## config.mk

```make
export PLATFORM = asap7
export DESIGN_NAME = fetch_buffer
export DESIGN_NICKNAME = d
export VERILOG_FILES = /design/src/rtl/fetch_buffer.sv
export SDC_FILE = /design/constraint.sdc
export NUM_CORES = 1
export LEC_CHECK = 0
export BUFFER_PORTS_ARGS = -buffer_cell BUFx2_ASAP7_75t_R
export CORE_MARGIN = 1
export CORE_UTILIZATION = 30
export CORNER = TC
export DETAILED_ROUTE_END_ITERATION = 10
export SLEW_MARGIN = 25
export SYNTH_ARGS = -nofsm -noshare
export SYNTH_HDL_FRONTEND = slang
export SYNTH_SLANG_ARGS = --single-unit
export TNS_END_PERCENT = 1
```

## constraint.sdc

```tcl
# times in ps, capacitances in fF
create_clock -name clk -period 470 [get_ports clk]
set_clock_uncertainty 20 [all_clocks]
set_input_delay 23.5 -clock clk [delete_from_list [all_inputs] [get_ports clk]]
set_output_delay 23.5 -clock clk [all_outputs]
set_load 2 [all_outputs]
```

## src/rtl/fetch_buffer.sv

```systemverilog
// ---------------------------------------------------------------------------
// fetch_buffer
//   Instruction-fetch front end for the IF/ID register. Owns the PC, issues
//   one request at a time to a variable-latency instruction memory, and
//   queues returned instructions together with their NPC in a small FIFO so
//   that decode stalls do not stop fetch. A taken-branch redirect flushes the
//   FIFO and discards any return belonging to the wrong path.
//
// Parameters
//   DEPTH     FIFO entries (power of two, >= 2)
//   RESET_PC  PC loaded at reset (word aligned)
//
// Ports
//   clk          rising-edge clock
//   reset        asynchronous, active-low reset
//   imem_req     fetch request (registered)
//   imem_addr    word address being fetched, stable while imem_req=1
//   imem_ack     memory returns imem_data this cycle (ignored if !imem_req)
//   imem_data    instruction word, valid with imem_ack
//   redirect     taken branch/jump
//   redirect_pc  branch target (low 2 bits ignored)
//   stall        downstream cannot accept this cycle
//   valid        IR/NPC hold a real instruction
//   IR           FIFO head instruction, 0 when !valid
//   NPC          head instruction address + 4, 0 when !valid
// ---------------------------------------------------------------------------
module fetch_buffer #(
   parameter int unsigned DEPTH    = 4,
   parameter logic [31:0] RESET_PC = 32'h0000_0000
) (
   input  logic        clk,
   input  logic        reset,
   output logic        imem_req,
   output logic [31:0] imem_addr,
   input  logic        imem_ack,
   input  logic [31:0] imem_data,
   input  logic        redirect,
   input  logic [31:0] redirect_pc,
   input  logic        stall,
   output logic        valid,
   output logic [31:0] IR,
   output logic [31:0] NPC
);

   localparam int unsigned   PW      = (DEPTH > 1) ? $clog2(DEPTH) : 1;
   localparam int unsigned   CW      = PW + 1;
   localparam logic [CW-1:0] DEPTH_C = CW'(DEPTH);

   // IDLE: nothing outstanding. WAIT: outstanding, result will be kept.
   // DROP: outstanding, result belongs to a flushed path and is discarded.
   typedef enum logic [1:0] {
      S_IDLE = 2'd0,
      S_WAIT = 2'd1,
      S_DROP = 2'd2
   } state_t;

   state_t                   state_q,   state_d;
   logic [31:0]              pc_q,      pc_d;
   logic                     req_q,     req_d;
   logic [31:0]              addr_q,    addr_d;
   logic [DEPTH-1:0][31:0]   ir_mem_q,  ir_mem_d;
   logic [DEPTH-1:0][31:0]   npc_mem_q, npc_mem_d;
   logic [PW-1:0]            rd_ptr_q,  rd_ptr_d;
   logic [PW-1:0]            wr_ptr_q,  wr_ptr_d;
   logic [CW-1:0]            count_q,   count_d;

   logic        push;
   logic        pop;
   logic        space;
   logic [31:0] pc_inc;
   logic [31:0] tgt_pc;
   logic        unused_pc_lsbs;

   assign pc_inc         = pc_q + 32'd4;   // wraps modulo 2^32
   assign tgt_pc         = {redirect_pc[31:2], 2'b00};
   assign unused_pc_lsbs = ^redirect_pc[1:0];

   // ------------------------------------------------------------------
   // FIFO: push only for a kept return, pop when the head is accepted.
   // A redirect empties the queue outright and wins over push and pop.
   // ------------------------------------------------------------------
   always_comb begin
      pop       = (count_q != '0) && !stall;
      push      = (state_q == S_WAIT) && imem_ack && !redirect;
      ir_mem_d  = ir_mem_q;
      npc_mem_d = npc_mem_q;
      rd_ptr_d  = rd_ptr_q;
      wr_ptr_d  = wr_ptr_q;
      count_d   = count_q;

      if (redirect) begin
         rd_ptr_d = '0;
         wr_ptr_d = '0;
         count_d  = '0;
      end else begin
         if (push) begin
            // In WAIT the PC always equals the address being fetched.
            ir_mem_d[wr_ptr_q]  = imem_data;
            npc_mem_d[wr_ptr_q] = pc_inc;
            wr_ptr_d            = wr_ptr_q + 1'b1;
         end
         if (pop) begin
            rd_ptr_d = rd_ptr_q + 1'b1;
         end
         case ({push, pop})
            2'b10:   count_d = count_q + 1'b1;
            2'b01:   count_d = count_q - 1'b1;
            default: count_d = count_q;
         endcase
      end

      // A new request may only go out if a slot is reserved for its data,
      // judged on the occupancy after this edge's push/pop/flush.
      space = (count_d < DEPTH_C);
   end

   // ------------------------------------------------------------------
   // Fetch sequencer
   // ------------------------------------------------------------------
   always_comb begin
      state_d = state_q;
      pc_d    = pc_q;
      req_d   = req_q;
      addr_d  = addr_q;

      case (state_q)
         S_IDLE: begin
            if (redirect) begin
               pc_d = tgt_pc;
            end else if (space) begin
               req_d   = 1'b1;
               addr_d  = pc_q;
               state_d = S_WAIT;
            end
         end

         S_WAIT: begin
            if (redirect) begin
               pc_d = tgt_pc;
               if (imem_ack) begin
                  req_d   = 1'b0;
                  state_d = S_IDLE;
               end else begin
                  // Memory still owes us this word; keep the handshake on
                  // the old address and throw the data away when it lands.
                  state_d = S_DROP;
               end
            end else if (imem_ack) begin
               pc_d = pc_inc;
               if (space) begin
                  addr_d = pc_inc;   // back-to-back fetch
               end else begin
                  req_d   = 1'b0;
                  state_d = S_IDLE;
               end
            end
         end

         S_DROP: begin
            if (imem_ack) begin
               if (redirect) begin
                  pc_d    = tgt_pc;
                  req_d   = 1'b0;
                  state_d = S_IDLE;
               end else if (space) begin
                  addr_d  = pc_q;
                  state_d = S_WAIT;
               end else begin
                  req_d   = 1'b0;
                  state_d = S_IDLE;
               end
            end else if (redirect) begin
               pc_d = tgt_pc;
            end
         end

         default: begin
            state_d = S_IDLE;
            req_d   = 1'b0;
         end
      endcase
   end

   always_ff @(posedge clk or negedge reset) begin
      if (!reset) begin
         state_q   <= S_IDLE;
         pc_q      <= RESET_PC;
         req_q     <= 1'b0;
         addr_q    <= RESET_PC;
         ir_mem_q  <= '0;
         npc_mem_q <= '0;
         rd_ptr_q  <= '0;
         wr_ptr_q  <= '0;
         count_q   <= '0;
      end else begin
         state_q   <= state_d;
         pc_q      <= pc_d;
         req_q     <= req_d;
         addr_q    <= addr_d;
         ir_mem_q  <= ir_mem_d;
         npc_mem_q <= npc_mem_d;
         rd_ptr_q  <= rd_ptr_d;
         wr_ptr_q  <= wr_ptr_d;
         count_q   <= count_d;
      end
   end

   // Outputs are decoded from registers only.
   assign imem_req  = req_q;
   assign imem_addr = addr_q;
   assign valid     = (count_q != '0);
   assign IR        = valid ? ir_mem_q[rd_ptr_q]  : 32'h0;
   assign NPC       = valid ? npc_mem_q[rd_ptr_q] : 32'h0;

endmodule

```

# --- Word-level counts from Yosys, hierarchy flattened ---
# Index checks and enable logic that the tools add are counted.
op_classes:
  mul: 0
  order_cmp: 4
  eq_ne: 13
  muxes: 46
  n_shift: 0
  bitwise_logic: 1
  n_reduce_logical: 18
  div: 0
  n_addsub: 5
ops:
  columns: ["operator", "count"]
  rows:
  - ["32-bit 2-to-1 mux", 14]
  - ["128-bit bitwise mux", 2]
  - ["32-bit binary-select mux with 2-bit select", 2]
  - ["32-bit case mux with 3 select lines", 1]
  - ["32-bit demux with 2-bit select", 1]
  - ["32-bit case mux with 2 select lines", 1]
  - ["32-bit by 3-bit adder with 32-bit output (second input constant)", 1]
  - ["2-bit 2-to-1 mux", 11]
  - ["2-bit != test (second input constant)", 6]
  - ["1-bit 2-to-1 mux", 10]
  - ["5-bit AND reduction", 2]
  - ["2-bit by 3-bit < comparator with 1-bit output (second input constant)", 2]
  - ["3-bit != test (second input constant)", 2]
  - ["2-bit case mux with 3 select lines", 1]
  - ["3-bit case mux with 2 select lines", 1]
  - ["2-bit nonzero test", 3]
  - ["3-bit nonzero test", 2]
  - ["2-bit by 1-bit adder with 2-bit output (second input constant)", 2]
  - ["2-bit by 1-bit == test with 1-bit output (second input constant)", 2]
  - ["2-bit == test (second input constant)", 2]
  - ["1-bit logical AND", 4]
  - ["4-bit AND reduction", 1]
  - ["3-bit by 1-bit adder with 3-bit output (second input constant)", 1]
  - ["3-bit < comparator (second input constant)", 1]
  - ["other kinds (11)", 12]
totals:
  latchBits: 0
  elab_cells: 102
  n_memories: 0
  register_bits: 330
  rom_bits: 0
  ram_bits: 0

# --- Logic depth before layout (Yosys ltp) ---
# Gate-level depths: netlist of run 1.
depth:
  ltp_word: 11
  depth_mapped: 11
  mapped_depth_nobuf: 9

# --- Least setup slack after synthesis of run 1 ---
# OpenSTA, ideal clock, no wires.
synth_path:
  kind: "reg2reg"
  from: "reg state_q[0]"
  to: "reg addr_q[12], in the netlist imem_addr[12]"
  path_stages_with_launch: 12
  path_buffers: 3
  setup_time_ps: 28.5
  t_arrival_ps: 419.2
  slack_ps: 2.3
  synth_period_minus_slack_ps: 467.7
  path_cell_list: "DFFASRHQNx1 -> BUFx2 -> OR4x1 -> BUFx2 -> NAND2x1 -> FAx1 -> AND5x1 -> AO22x1 -> XNOR2x2 -> BUFx2 -> OA211x2 -> AOI22x1"
synth_between:
  elab_chain_cells: 11
  elab_cells_between_ends: 20
  classes_between: "order compare (1); eq/ne (8); mux (6); reduce/logical (5)"
synth_rtl:
  columns: ["item", "line", "rtl"]
  rows:
  - ["start, declared", "57", "state_t state_q, state_d;"]
  - ["start signal, assigned", "196", "state_q <= state_d;"]
  - ["2-bit by 1-bit == test with 1-bit output", "84, 126", null]
  - ["1-bit logical AND (2 in series)", "84", "push = (state_q == S_WAIT) && imem_ack && !redirect;"]
  - ["2-bit by 1-bit == test with 1-bit output / 2-bit == test (equally long branches)", "105", "case ({push, pop})"]
  - ["3-bit case mux with 2 select lines", "105", null]
  - ["3-bit 2-to-1 mux", "91", "if (redirect) begin"]
  - ["3-bit < comparator", "114", "space = (count_d < DEPTH_C);"]
  - ["32-bit 2-to-1 mux (3 in series)", null, null]
  - ["32-bit case mux with 3 select lines", "126", "case (state_q)"]
  - ["end signal, assigned", "199", "addr_q <= addr_d;"]
  - ["end, declared", "60", "logic [31:0] addr_q, addr_d;"]
# Several ways; a longest one is shown, not always the timed one. The select of a mux whose other input is x is not followed.
# A chain may end at the register's enable or synchronous reset.

# --- Worst setup path after layout of run 1 ---
layout_path:
  from: "reg count_q[0]"
  to: "reg addr_q[7], in the netlist imem_addr[7]"
layout_between:
  elab_chain_cells: 10
  elab_cells_between_ends: 15
  classes_between: "add/sub (2); order compare (1); eq/ne (3); mux (6); reduce/logical (3)"
layout_rtl:
  columns: ["item", "line", "rtl"]
  rows:
  - ["start, declared", "65", "logic [CW-1:0] count_q, count_d;"]
  - ["start signal, assigned", "204", "count_q <= count_d;"]
  - ["parallel branches: the longest is 3 deep, another holds 3-bit by 1-bit subtractor with 3-bit output", null, null]
  - ["3-bit case mux with 2 select lines *", "105", null]
  - ["3-bit 2-to-1 mux *", "91", null]
  - ["3-bit < comparator *", "114", null]
  - ["32-bit 2-to-1 mux (3 in series)", null, null]
  - ["32-bit case mux with 3 select lines", null, null]
# Mark *: on every way between the ends. The select of a mux whose other input is x is not followed.

==> run_results.csv, run 1 <==
group,metric,value,unit
min_path,min-delay-path-class,"in -> async",
floorplanning,fp.dieH,30.93,µm
final_layout,diodes,0,
route,final_antenna_net_count,0,
worst_setup_path,critPathLaunchType,"flop",
worst_setup_path,cp-end-kind,"flop",
clock_tree,htree_levels,1,
synth,ys_top_cells_by_count,"318 x DFFASRHQNx1, 286 x AO21x1, 191 x INVx1",
worst_setup_path,slowest_delay,65,ps
synth,ys_ff_latch,318,
placed_design,globalplace.congestion,0.5549,
worst_setup_path,required,523,ps
final_layout,nets,2562,
clock_tree,cts_tree,"done",
route,drt_pre_antenna_iters,4,
clock_tree,cts_sinks,318,
worst_setup_path,crit_chain,"NAND3x1 > AND2x2 > NAND2x1 > FAx1 > AND5x1 > AO22x1 > XNOR2x2 > NAND2x1 > BUFx6f > OA21x2",
pwr,leakage,226.9,nW
timing,worst_pin_slew,226.7,ps
final_layout,fin_util,37.36,%
pwr,max-vdd-ir-drop,4.799,mV
synth,yosysMostFrequentCell,"DFFASRHQNx1",
route,via_per_inst,6.938,
floorplanning,start_util,30.37,%
global_routing,grt_max_degree,82,
worst_setup_path,crit_path_frequent_cell,"NAND2x1",
synth,synth_top_area_cell,"DFFASRHQNx1",
global_routing,grt_pass1_vias,17690,
route,drc_errors,0,
synth,yosysUniqueCellTypes,35,
pwr,power.density,14070,nW/µm²
final_layout,syn_to_final_growth,23.03,%
synth,netlist_instances,1791,
worst_setup_path,ff2ff_path_depth,10,
timing,hold_viol_final,3,
synth,yosysWarningCount,1,
worst_setup_path,r2r_setup_slack,25,ps
global_routing,grt_pass1_wl,9716,µm
timing,rsz0062_at_grt,"no",
timing,relSlewSlack,29.17,%
clock_tree,clock_latency,92,ps
clock_tree,cts_inserted_buffers,19,
final_layout,seqCellArea,120.5,µm²
timing,setup_viol,0,
synth,syn_avg_cell_area,0.1402,µm²
global_routing,grtUsageTotal,7.775,%
floorplanning,die-width,30.93,µm
timing,setup_tns,0,ps
worst_setup_path,criticalPathCategory,"reg -> reg",
route,drt-initial-drc-count,597,
timing,timing.hold.ws,-2.170,ps
worst_setup_path,worst_path_max_delay_cell,"DFFASRHQNx1",
timing,finalCritPeriodShare,94.62,%
synth,ys.flop_type,"DFFASRHQNx1",
clock_tree,cts_buffer_depth,3,
final_layout,multiInputGateArea,111.8,µm²
worst_setup_path,path_buf_inv,1,
floorplanning,die-area,956.6,µm²
pwr,p_total,4.347,mW
synth,synth_area_leaders,"DFFASRHQNx1 48%, AO21x1 10%, OA211x2 6.7%",
clock_tree,clk_pin_slew,16,ps
route,wirelength,6304,µm
synth,synth-async-reset-ratio,100.0,%
final_layout,drive_above_1_share,38.51,%
global_routing,overflow,0,
final_layout,nFillCells,3927,
timing,clock.fmax,2249,MHz
clock_tree,root_buffer,"BUFx8",
floorplanning,core_area,826.8,µm²
route,vias,19210,
run_status,outcome,"finished, violations left",
timing,period_minus_slack,444.7,ps
placed_design,dp_hpwl,3943,µm
floorplanning,rows,106,
route,drt-wirelength-per-cell,2.277,µm
synth,seq_area_frac_synth,48.01,%
floorplanning,io_pins,167,
flow_run,max_cap_violations,0,
worst_setup_path,critPathTopFamily,"simple AND/OR/NAND/NOR gates",
run_status,failed_checks,"hold timing",
worst_setup_path,arrival,498,ps
worst_setup_path,rr_startpoint,"count_q[0]",
worst_setup_path,cp_max_fo,23,
placed_design,portBuffers,160,
timing,slew_viol_final,0,
worst_setup_path,r2r_end,"imem_addr[7]",
synth,yosysTopAreaCellShare,48.01,%
synth,synthesis.area,251.1,µm²
==> routing by layer <==
| layer | wire length [µm] | track usage, % |
|---|---|---|
| M2 | 2568 | 19.77 |
| M3 | 3025 | 15.63 |
| M4 | 620 | 1.694 |
| M5 | 90 | 0.7747 |
| M6 | 0 | 0 |
| M7 | 0 | 0 |
==> stage by stage <==
step	instances	setup slack [ps]	instance area [µm²]
2_1_floorplan	2111	2.260	265.1
3_3_place_gp	2457	5.786	280.4
3_5_place_dp	2457	1.758	280.4
4_1_cts	2763	2.392	307.9
5_1_grt	2769	15.88	308.9
6_report	2769	25.30	308.9
==> logic make-up after synthesis <==
logic type      after synthesis  synth area share (%)
compound gates              572                 23.11
xor+xnor                     42                 2.683
fa+ha+maj                     3                0.1858
buf+inv                     333                 7.509
flops                       318                 48.01
other cells                   2               0.03484
simple gates                521                 18.47
==> state kept, by name (all words and copies together) (netlist names) <==
register / count
wr_ptr_q: 2
imem_req: 1
imem_addr: 30
rd_ptr_q: 2
npc_mem_q: 120
ir_mem_q: 128
count_q: 3
state_q: 2
pc_q: 30
==> final cells by class <==
| class | count | area share [%] |
|---|---|---|
| clock inverters | 4 | 0.1369 |
| flip-flops and latches | 318 | 39.03 |
| repair buffers | 501 | 12.65 |
| tie cells | 322 | 4.560 |
| well taps | 266 | 2.511 |
| inverters | 191 | 2.709 |
| clock buffers | 28 | 2.228 |
| multi-input cells | 1139 | 36.18 |
==> where the power goes <==
part,internal [mW],switching [mW]
clock,0.308,0.285
combinational,1.17,1.12
sequential,1.22,0.243
==> worst max path at each step <==
stage                           start             to  cells past startpoint
after floorplan            state_q[0]  imem_addr[12]                     11
after global placement     count_q[0]   imem_addr[7]                     10
after detailed placement   count_q[0]   imem_addr[7]                     10
after CTS                 rd_ptr_q[0]        NPC[29]                      5
after global routing       count_q[0]   imem_addr[7]                     10
final                      count_q[0]   imem_addr[7]                     10
==> worst register-to-register path, stage by stage (launching register included) <==
cell,delay (ps)
DFFASRHQNx1,65
NAND3x1,27
AND2x2,32
NAND2x1,16
FAx1,40
AND5x1,47
AO22x1,35
XNOR2x2,46
NAND2x1,21
BUFx6f,38
OA21x2,40
==> repair_timing <==
item,CTS,global route
pin swaps,1,2
hold buffers,273,0
setup buffers,0,3
endpoints found under the setup margin,2,6
cloned,1,0
endpoints found under the hold margin,377,0
==> cells in the final DEF, fill, tap and decap left out, types with 4 or more instances in the layout <==
cell / n
AO21x1: 286
BUFx6f: 13
OR5x1: 5
AOI22x1: 7
BUFx2: 435
OR3x1: 29
NAND2x1: 164
AO22x1: 5
OR4x1: 12
AND2x2: 137
DFFASRHQNx1: 318
AOI221x1: 5
TIEHIx1: 318
AND3x1: 16
TIELOx1: 4
BUFx3: 52
INVx1: 190
OA21x2: 90
OA211x2: 144
BUFx10: 4
XOR2x2: 15
BUFx16f: 16
XNOR2x2: 27
OAI21x1: 11
NOR2x1: 129
AND4x1: 13
BUFx8: 8
OR2x2: 11
AO32x1: 4
AOI21x1: 15
Power figures use the tool's default switching activity.
==> run 2, diff against run 1 <==
Settings changed: SLEW_MARGIN 25 to 15.
Clock period 470 ps to 420 ps, I/O delays scaled along.
==> run_results.csv, run 2 (synthesis results as in run 1) <==
group,metric,value,unit
run_status,outcome,"finished clean",
clock_tree,cts_tree,"done",
worst_setup_path,arrival,371,ps
clock_tree,cts_inserted_buffers,20,
timing,hold_viol_final,0,
timing,finalCritPeriodShare,98.19,%
global_routing,grt_pass1_vias,17790,
route,vias,19660,
floorplanning,io_pins,167,
placed_design,pre_cts_ws,-12.98,ps
timing,setup_ws,7.582,ps
final_layout,top_regs,"ir_mem_q (128), npc_mem_q (120)",
placed_design,portBuffers,160,
worst_setup_path,ff2ff_path_depth,11,
timing,clock.fmax,2425,MHz
worst_setup_path,worst_path_max_delay_cell,"DFFASRHQNx1",
timing,setup_viol,0,
worst_setup_path,cp-end-kind,"output port",
final_layout,mostFrequentLayoutCell,"BUFx2",
global_routing,busiest_layer,"M2",
route,drc_errors,0,
timing,period_minus_slack,412.4,ps
pwr,power.density,15980,nW/µm²
min_path,whs_path_depth,6,
placed_design,dp.cells,2462,
route,via_per_inst,6.977,
placed_design,dp_hpwl,3962,µm
final_layout,diodes,0,
final_layout,largest-register,"ir_mem_q",
worst_setup_path,path_depth,5,
timing,slew_viol_final,0,
worst_setup_path,cp_max_fo,79,
route,drt-initial-drc-count,463,
clock_tree,htree_levels,1,
min_path,hold_start,"imem_data[21]",
final_layout,largest_reg_flops,128,
route,final_antenna_net_count,0,
global_routing,grt_util_m2,19.57,%
worst_setup_path,rr_startpoint,"count_q[0]",
pwr,p_total,5.034,mW
floorplanning,fp.dieH,30.93,µm
clock_tree,cts_buffer_depth,3,
min_path,min-delay-path-class,"in -> reg",
global_routing,grt.m3_usage,15.53,%
floorplanning,start_util,30.37,%
floorplanning,rows,106,
route,drt_pre_antenna_iters,4,
final_layout,nets,2607,
clock_tree,clock_latency,96,ps
route,wirelength,6472,µm
flow_run,max_cap_violations,0,
worst_setup_path,setup.worst_path.start,"rd_ptr_q[0]",
floorplanning,die-width,30.93,µm
clock_tree,cts_sinks,318,
floorplanning,die-area,956.6,µm²
worst_setup_path,criticalPathCategory,"reg -> out",
worst_setup_path,crit_chain,"BUFx10 > NAND2x1 > OA211x2 > OA21x2 > BUFx2",
route,drt-wirelength-per-cell,2.297,µm
final_layout,finalNonFillerCells,2817,
global_routing,grt_max_degree,100,
final_layout,layout_common_cells,"463 x BUFx2, 318 x DFFASRHQNx1, 318 x TIEHIx1, 286 x AO21x1, 190 x INVx1",
clock_tree,clk_pin_slew,19,ps
final_layout,drive_above_1_share,39.91,%
placed_design,globalplace.congestion,0.5500,
global_routing,grtUsageTotal,7.791,%
pwr,max-vdd-ir-drop,6.705,mV
worst_setup_path,path_buf_inv,2,
worst_setup_path,critPathTopFamily,"flip-flops",
final_layout,syn_to_final_growth,25.49,%
final_layout,fin_util,38.10,%
worst_setup_path,slowest_delay,76,ps
global_routing,overflow,0,
clock_tree,root_buffer,"BUFx8",
timing,relSlewSlack,20.74,%
worst_setup_path,critPathLaunchType,"flop",
worst_setup_path,required,379,ps
floorplanning,core_area,826.8,µm²
global_routing,m4_usage,2.006,%
global_routing,grt_pass1_wl,9735,µm
pwr,leakage,236.2,nW
timing,worst_pin_slew,253.6,ps
## run 2: changes by cell type in the layout (fill, tap and decap cells not counted), moves of 2 or more
cell,previous run,this run
BUFx16f,16,18
BUFx4,0,2
BUFx3,52,48
BUFx10,4,6
BUFx6f,13,15
NAND2x1,164,160
NAND2x2,0,4
BUFx2,435,463
BUFx4f,0,5
BUFx12f,0,5
INVx3,0,4
## run 2: metrics by stage
| step | area [µm²] | setup TNS (ps) | hold slack [ps] |
|---|---|---|---|
| after floorplan | 265.6 | -461.9 | -20.16 |
| after global placement | 281.4 | -95.70 | 24.17 |
| after detailed placement | 281.4 | -117.3 | 22.83 |
| after CTS | 312.5 | 0 | 0.6362 |
| after global routing | 315.1 | -0.4124 | 1.259 |
| final | 315.1 | 0 | 2.572 |
## run 2: cell type report
cell class / count / area (µm²)
sequential: 318 / 120.5
timing repair buffer: 545 / 43.75
fill: 3888 / 511.8
tie: 322 / 14.08
tap: 266 / 7.757
inverter: 191 / 8.369
clock buffer: 27 / 7.290
clock inverter: 9 / 1.064
multi-input combinational: 1139 / 112.2
## run 2: worst register-to-register path, stage by stage, from the launching register on
cell and delay (ps):
DFFASRHQNx1 73, NAND3x2 29, AND2x4 25, NAND2x2 10
FAx1 27, AND5x1 46, AO22x2 26, XNOR2x2 42
BUFx6f 24, BUFx3 27, AND4x1 21, AOI221x1 15
## run 2: metal layers
metal  vias to the layer above  routed length [µm]
M4                         101                 740
M1                        7087                   -
M7                           -                   0
M3                        1322                3062
M2                       11150                2563
M5                           0                 106
M6                           0                   0
## run 2: worst paths after layout
kind	to	slack [ps]
setup / recovery	NPC[11]	8
hold / removal	ir_mem_q[85]	3
setup reg to reg	imem_addr[28]	15
hold reg to reg	imem_addr[14]	38
max in group asynchronous	ir_mem_q[118]	249
min in group asynchronous	npc_mem_q[44]	13
## run 2: power by group
| part | switching [mW] | total, mW | internal [mW] |
|---|---|---|---|
| combinational | 1.30 | 2.68 | 1.38 |
| clock | 0.342 | 0.718 | 0.375 |
| sequential | 0.267 | 1.63 | 1.36 |
## run 2: what timing repair did
action | CTS | global route
setup buffers | 1 | 3
pin swaps | 1 | 6
hold buffers | 304 | 1
hold endpoints to repair | 272 | 1
cloned | 1 | 9
endpoints found under the setup margin | 73 | 87
==> run 3, diff against run 2 <==
Settings changed: CELL_PAD_IN_SITES_DETAIL_PLACEMENT set to 0, CELL_PAD_IN_SITES_GLOBAL_PLACEMENT set to 2, PLACE_DENSITY_LB_ADDON set to 0.1.
==> run_results.csv, run 3 (synthesis results as in run 1) <==
group,metric,value,unit
final_layout,drive_above_1_share,39.97,%
timing,timing.hold.ws,2.174,ps
final_layout,multiInputGateArea,111.9,µm²
timing,setup_ws,6.107,ps
worst_setup_path,slowest_delay,73,ps
final_layout,largest_reg_flops,128,
worst_setup_path,cp_max_fo,10,
pwr,power.density,16100,nW/µm²
global_routing,overflow,0,
min_path,min-delay-path-class,"in -> async",
route,vias,19090,
clock_tree,htree_levels,1,
pwr,leakage,235.3,nW
worst_setup_path,critPathLaunchType,"flop",
pwr,p_comb_share,53.4,%
clock_tree,cts_inserted_buffers,21,
final_layout,layout_common_cells,"470 x BUFx2, 318 x DFFASRHQNx1, 318 x TIEHIx1, 286 x AO21x1, 190 x INVx1",
route,drt-initial-drc-count,396,
timing,period_minus_slack,413.9,ps
global_routing,grt_pass1_wl,10240,µm
global_routing,grtUsageTotal,8.381,%
timing,relSlewSlack,10.37,%
route,final_antenna_net_count,0,
pwr,seqPwrFrac,32.1,%
worst_setup_path,critPathTopFamily,"simple AND/OR/NAND/NOR gates",
final_layout,syn_to_final_growth,25.47,%
worst_setup_path,worst_path_max_delay_cell,"DFFASRHQNx1",
route,wirelength,6837,µm
final_layout,mostFrequentLayoutCell,"BUFx2",
route,m4_length,451,µm
timing,rsz0062_at_grt,"yes",
global_routing,grt_max_degree,89,
clock_tree,root_buffer,"BUFx8",
final_layout,nFillCells,4256,
worst_setup_path,crit_path_frequent_cell,"NAND2x2",
flow_run,max_cap_violations,0,
final_layout,diodes,0,
final_layout,nets,2614,
clock_tree,cts_sinks,318,
clock_tree,cts_tree,"done",
route,m3_length,3290,µm
final_layout,seqCellArea,120.5,µm²
floorplanning,fp.dieH,30.93,µm
worst_setup_path,ff2ff_path_depth,11,
pwr,clockPowerShare,14.5,%
pwr,max-vdd-ir-drop,5.073,mV
global_routing,grt_pass1_vias,17580,
floorplanning,rows,106,
worst_setup_path,path_buf_inv,2,
placed_design,pre_cts_ws,-7.629,ps
worst_setup_path,arrival,467,ps
placed_design,globalplace.congestion,0.5401,
worst_setup_path,r2r_end,"imem_addr[7]",
final_layout,top_regs,"ir_mem_q (128), npc_mem_q (120)",
clock_tree,clk_pin_slew,16,ps
timing,clock.fmax,2416,MHz
floorplanning,die-area,956.6,µm²
route,via_per_inst,6.761,
final_layout,largest-register,"ir_mem_q",
timing,hold_viol_final,0,
worst_setup_path,criticalPathCategory,"reg -> reg",
floorplanning,die-width,30.93,µm
placed_design,dp_hpwl,4133,µm
clock_tree,clock_latency,93,ps
worst_setup_path,cp-end-kind,"flop",
pwr,p_total,5.071,mW
timing,worst_pin_slew,286.8,ps
floorplanning,core_area,826.8,µm²
worst_setup_path,r2r_setup_slack,6,ps
timing,slew_viol_final,0,
clock_tree,cts_buffer_depth,3,
floorplanning,start_util,30.37,%
route,drt_pre_antenna_iters,4,
route,drt-wirelength-per-cell,2.422,µm
run_status,outcome,"finished clean",
pwr,switching_share,37.38,%
route,wirelength_m2,2987,µm
route,drc_errors,0,
timing,finalCritPeriodShare,98.55,%
worst_setup_path,crit_chain,"NAND3x2 > AND2x4 > NAND2x2 > FAx1 > AND5x1 > AO22x1 > XNOR2x2 > BUFx6f > NAND2x2 > BUFx10 > OA21x2",
pwr,switchingPower,1.895,mW
pwr,internal_power,3.175,mW
worst_setup_path,rr_startpoint,"count_q[2]",
timing,setup_viol,0,
placed_design,portBuffers,160,
worst_setup_path,required,473,ps
floorplanning,io_pins,167,
==> run 3: routing by layer <==
metal / GRT usage, % / vias to the layer above / share of wire (%)
M7: 0 / - / 0
M6: 0 / 0 / 0
M5: 0.9247 / 0 / 1.6
M4: 1.774 / 104 / 6.6
M3: 17.26 / 799 / 48
M2: 20.77 / 11080 / 44
M1: - / 7101 / -
==> run 3: area by class of cell <==
type	count	share of cell area [%]
timing repair buffer	552	13.99
tap	266	2.462
inverter	191	2.657
clock inverter	4	0.1018
multi-input combinational	1138	35.52
tie	322	4.471
sequential	318	38.27
clock buffer	32	2.536
==> run 3: how the worst max path moves through the flow <==
stage / start / cells past startpoint / endpoint
final: count_q[2] / 11 / imem_addr[7]
after global routing: rd_ptr_q[0] / 6 / NPC[21]
after CTS: rd_ptr_q[0] / 6 / NPC[21]
after detailed placement: count_q[2] / 11 / imem_addr[7]
after global placement: count_q[2] / 12 / imem_addr[16]
after floorplan: state_q[0] / 11 / imem_addr[17]
==> run 3: power by group through the flow <==
stage	logic [mW]	registers [mW]	clock network, mW
5_1_grt	2.86	1.65	0.778
3_5_place_dp	2.53	1.64	0
2_1_floorplan	1.97	1.63	0
4_1_cts	2.67	1.63	0.754
3_3_place_gp	2.52	1.65	0
6_report	2.71	1.63	0.736
==> run 3: per-stage QoR <==
| step | instances | utilization, % | setup TNS, ps | cell area, µm² |
|---|---|---|---|---|
| final | 2823 | 38.10 | 0 | 315.0 |
| after global routing | 2823 | 38.10 | -67.44 | 315.0 |
| after CTS | 2820 | 37.98 | -1.748 | 314.0 |
| after detailed placement | 2475 | 34.21 | -51.44 | 282.9 |
| after global placement | 2475 | 34.21 | -17.22 | 282.9 |
| after floorplan | 2111 | - | -461.9 | 265.6 |
==> run 3: repair_timing <==
item,in CTS,in global routing
hold buffers,307,0
pin swaps,1,1
setup buffers,1,0
cloned,1,3
resized for setup,10,14
setup endpoints to repair,60,65
endpoints found under the hold margin,448,0
==> run 3: tightest hold or removal path, delay by kind of cell <==
family                 cells  cell delay, ps
buffers and inverters      5             134
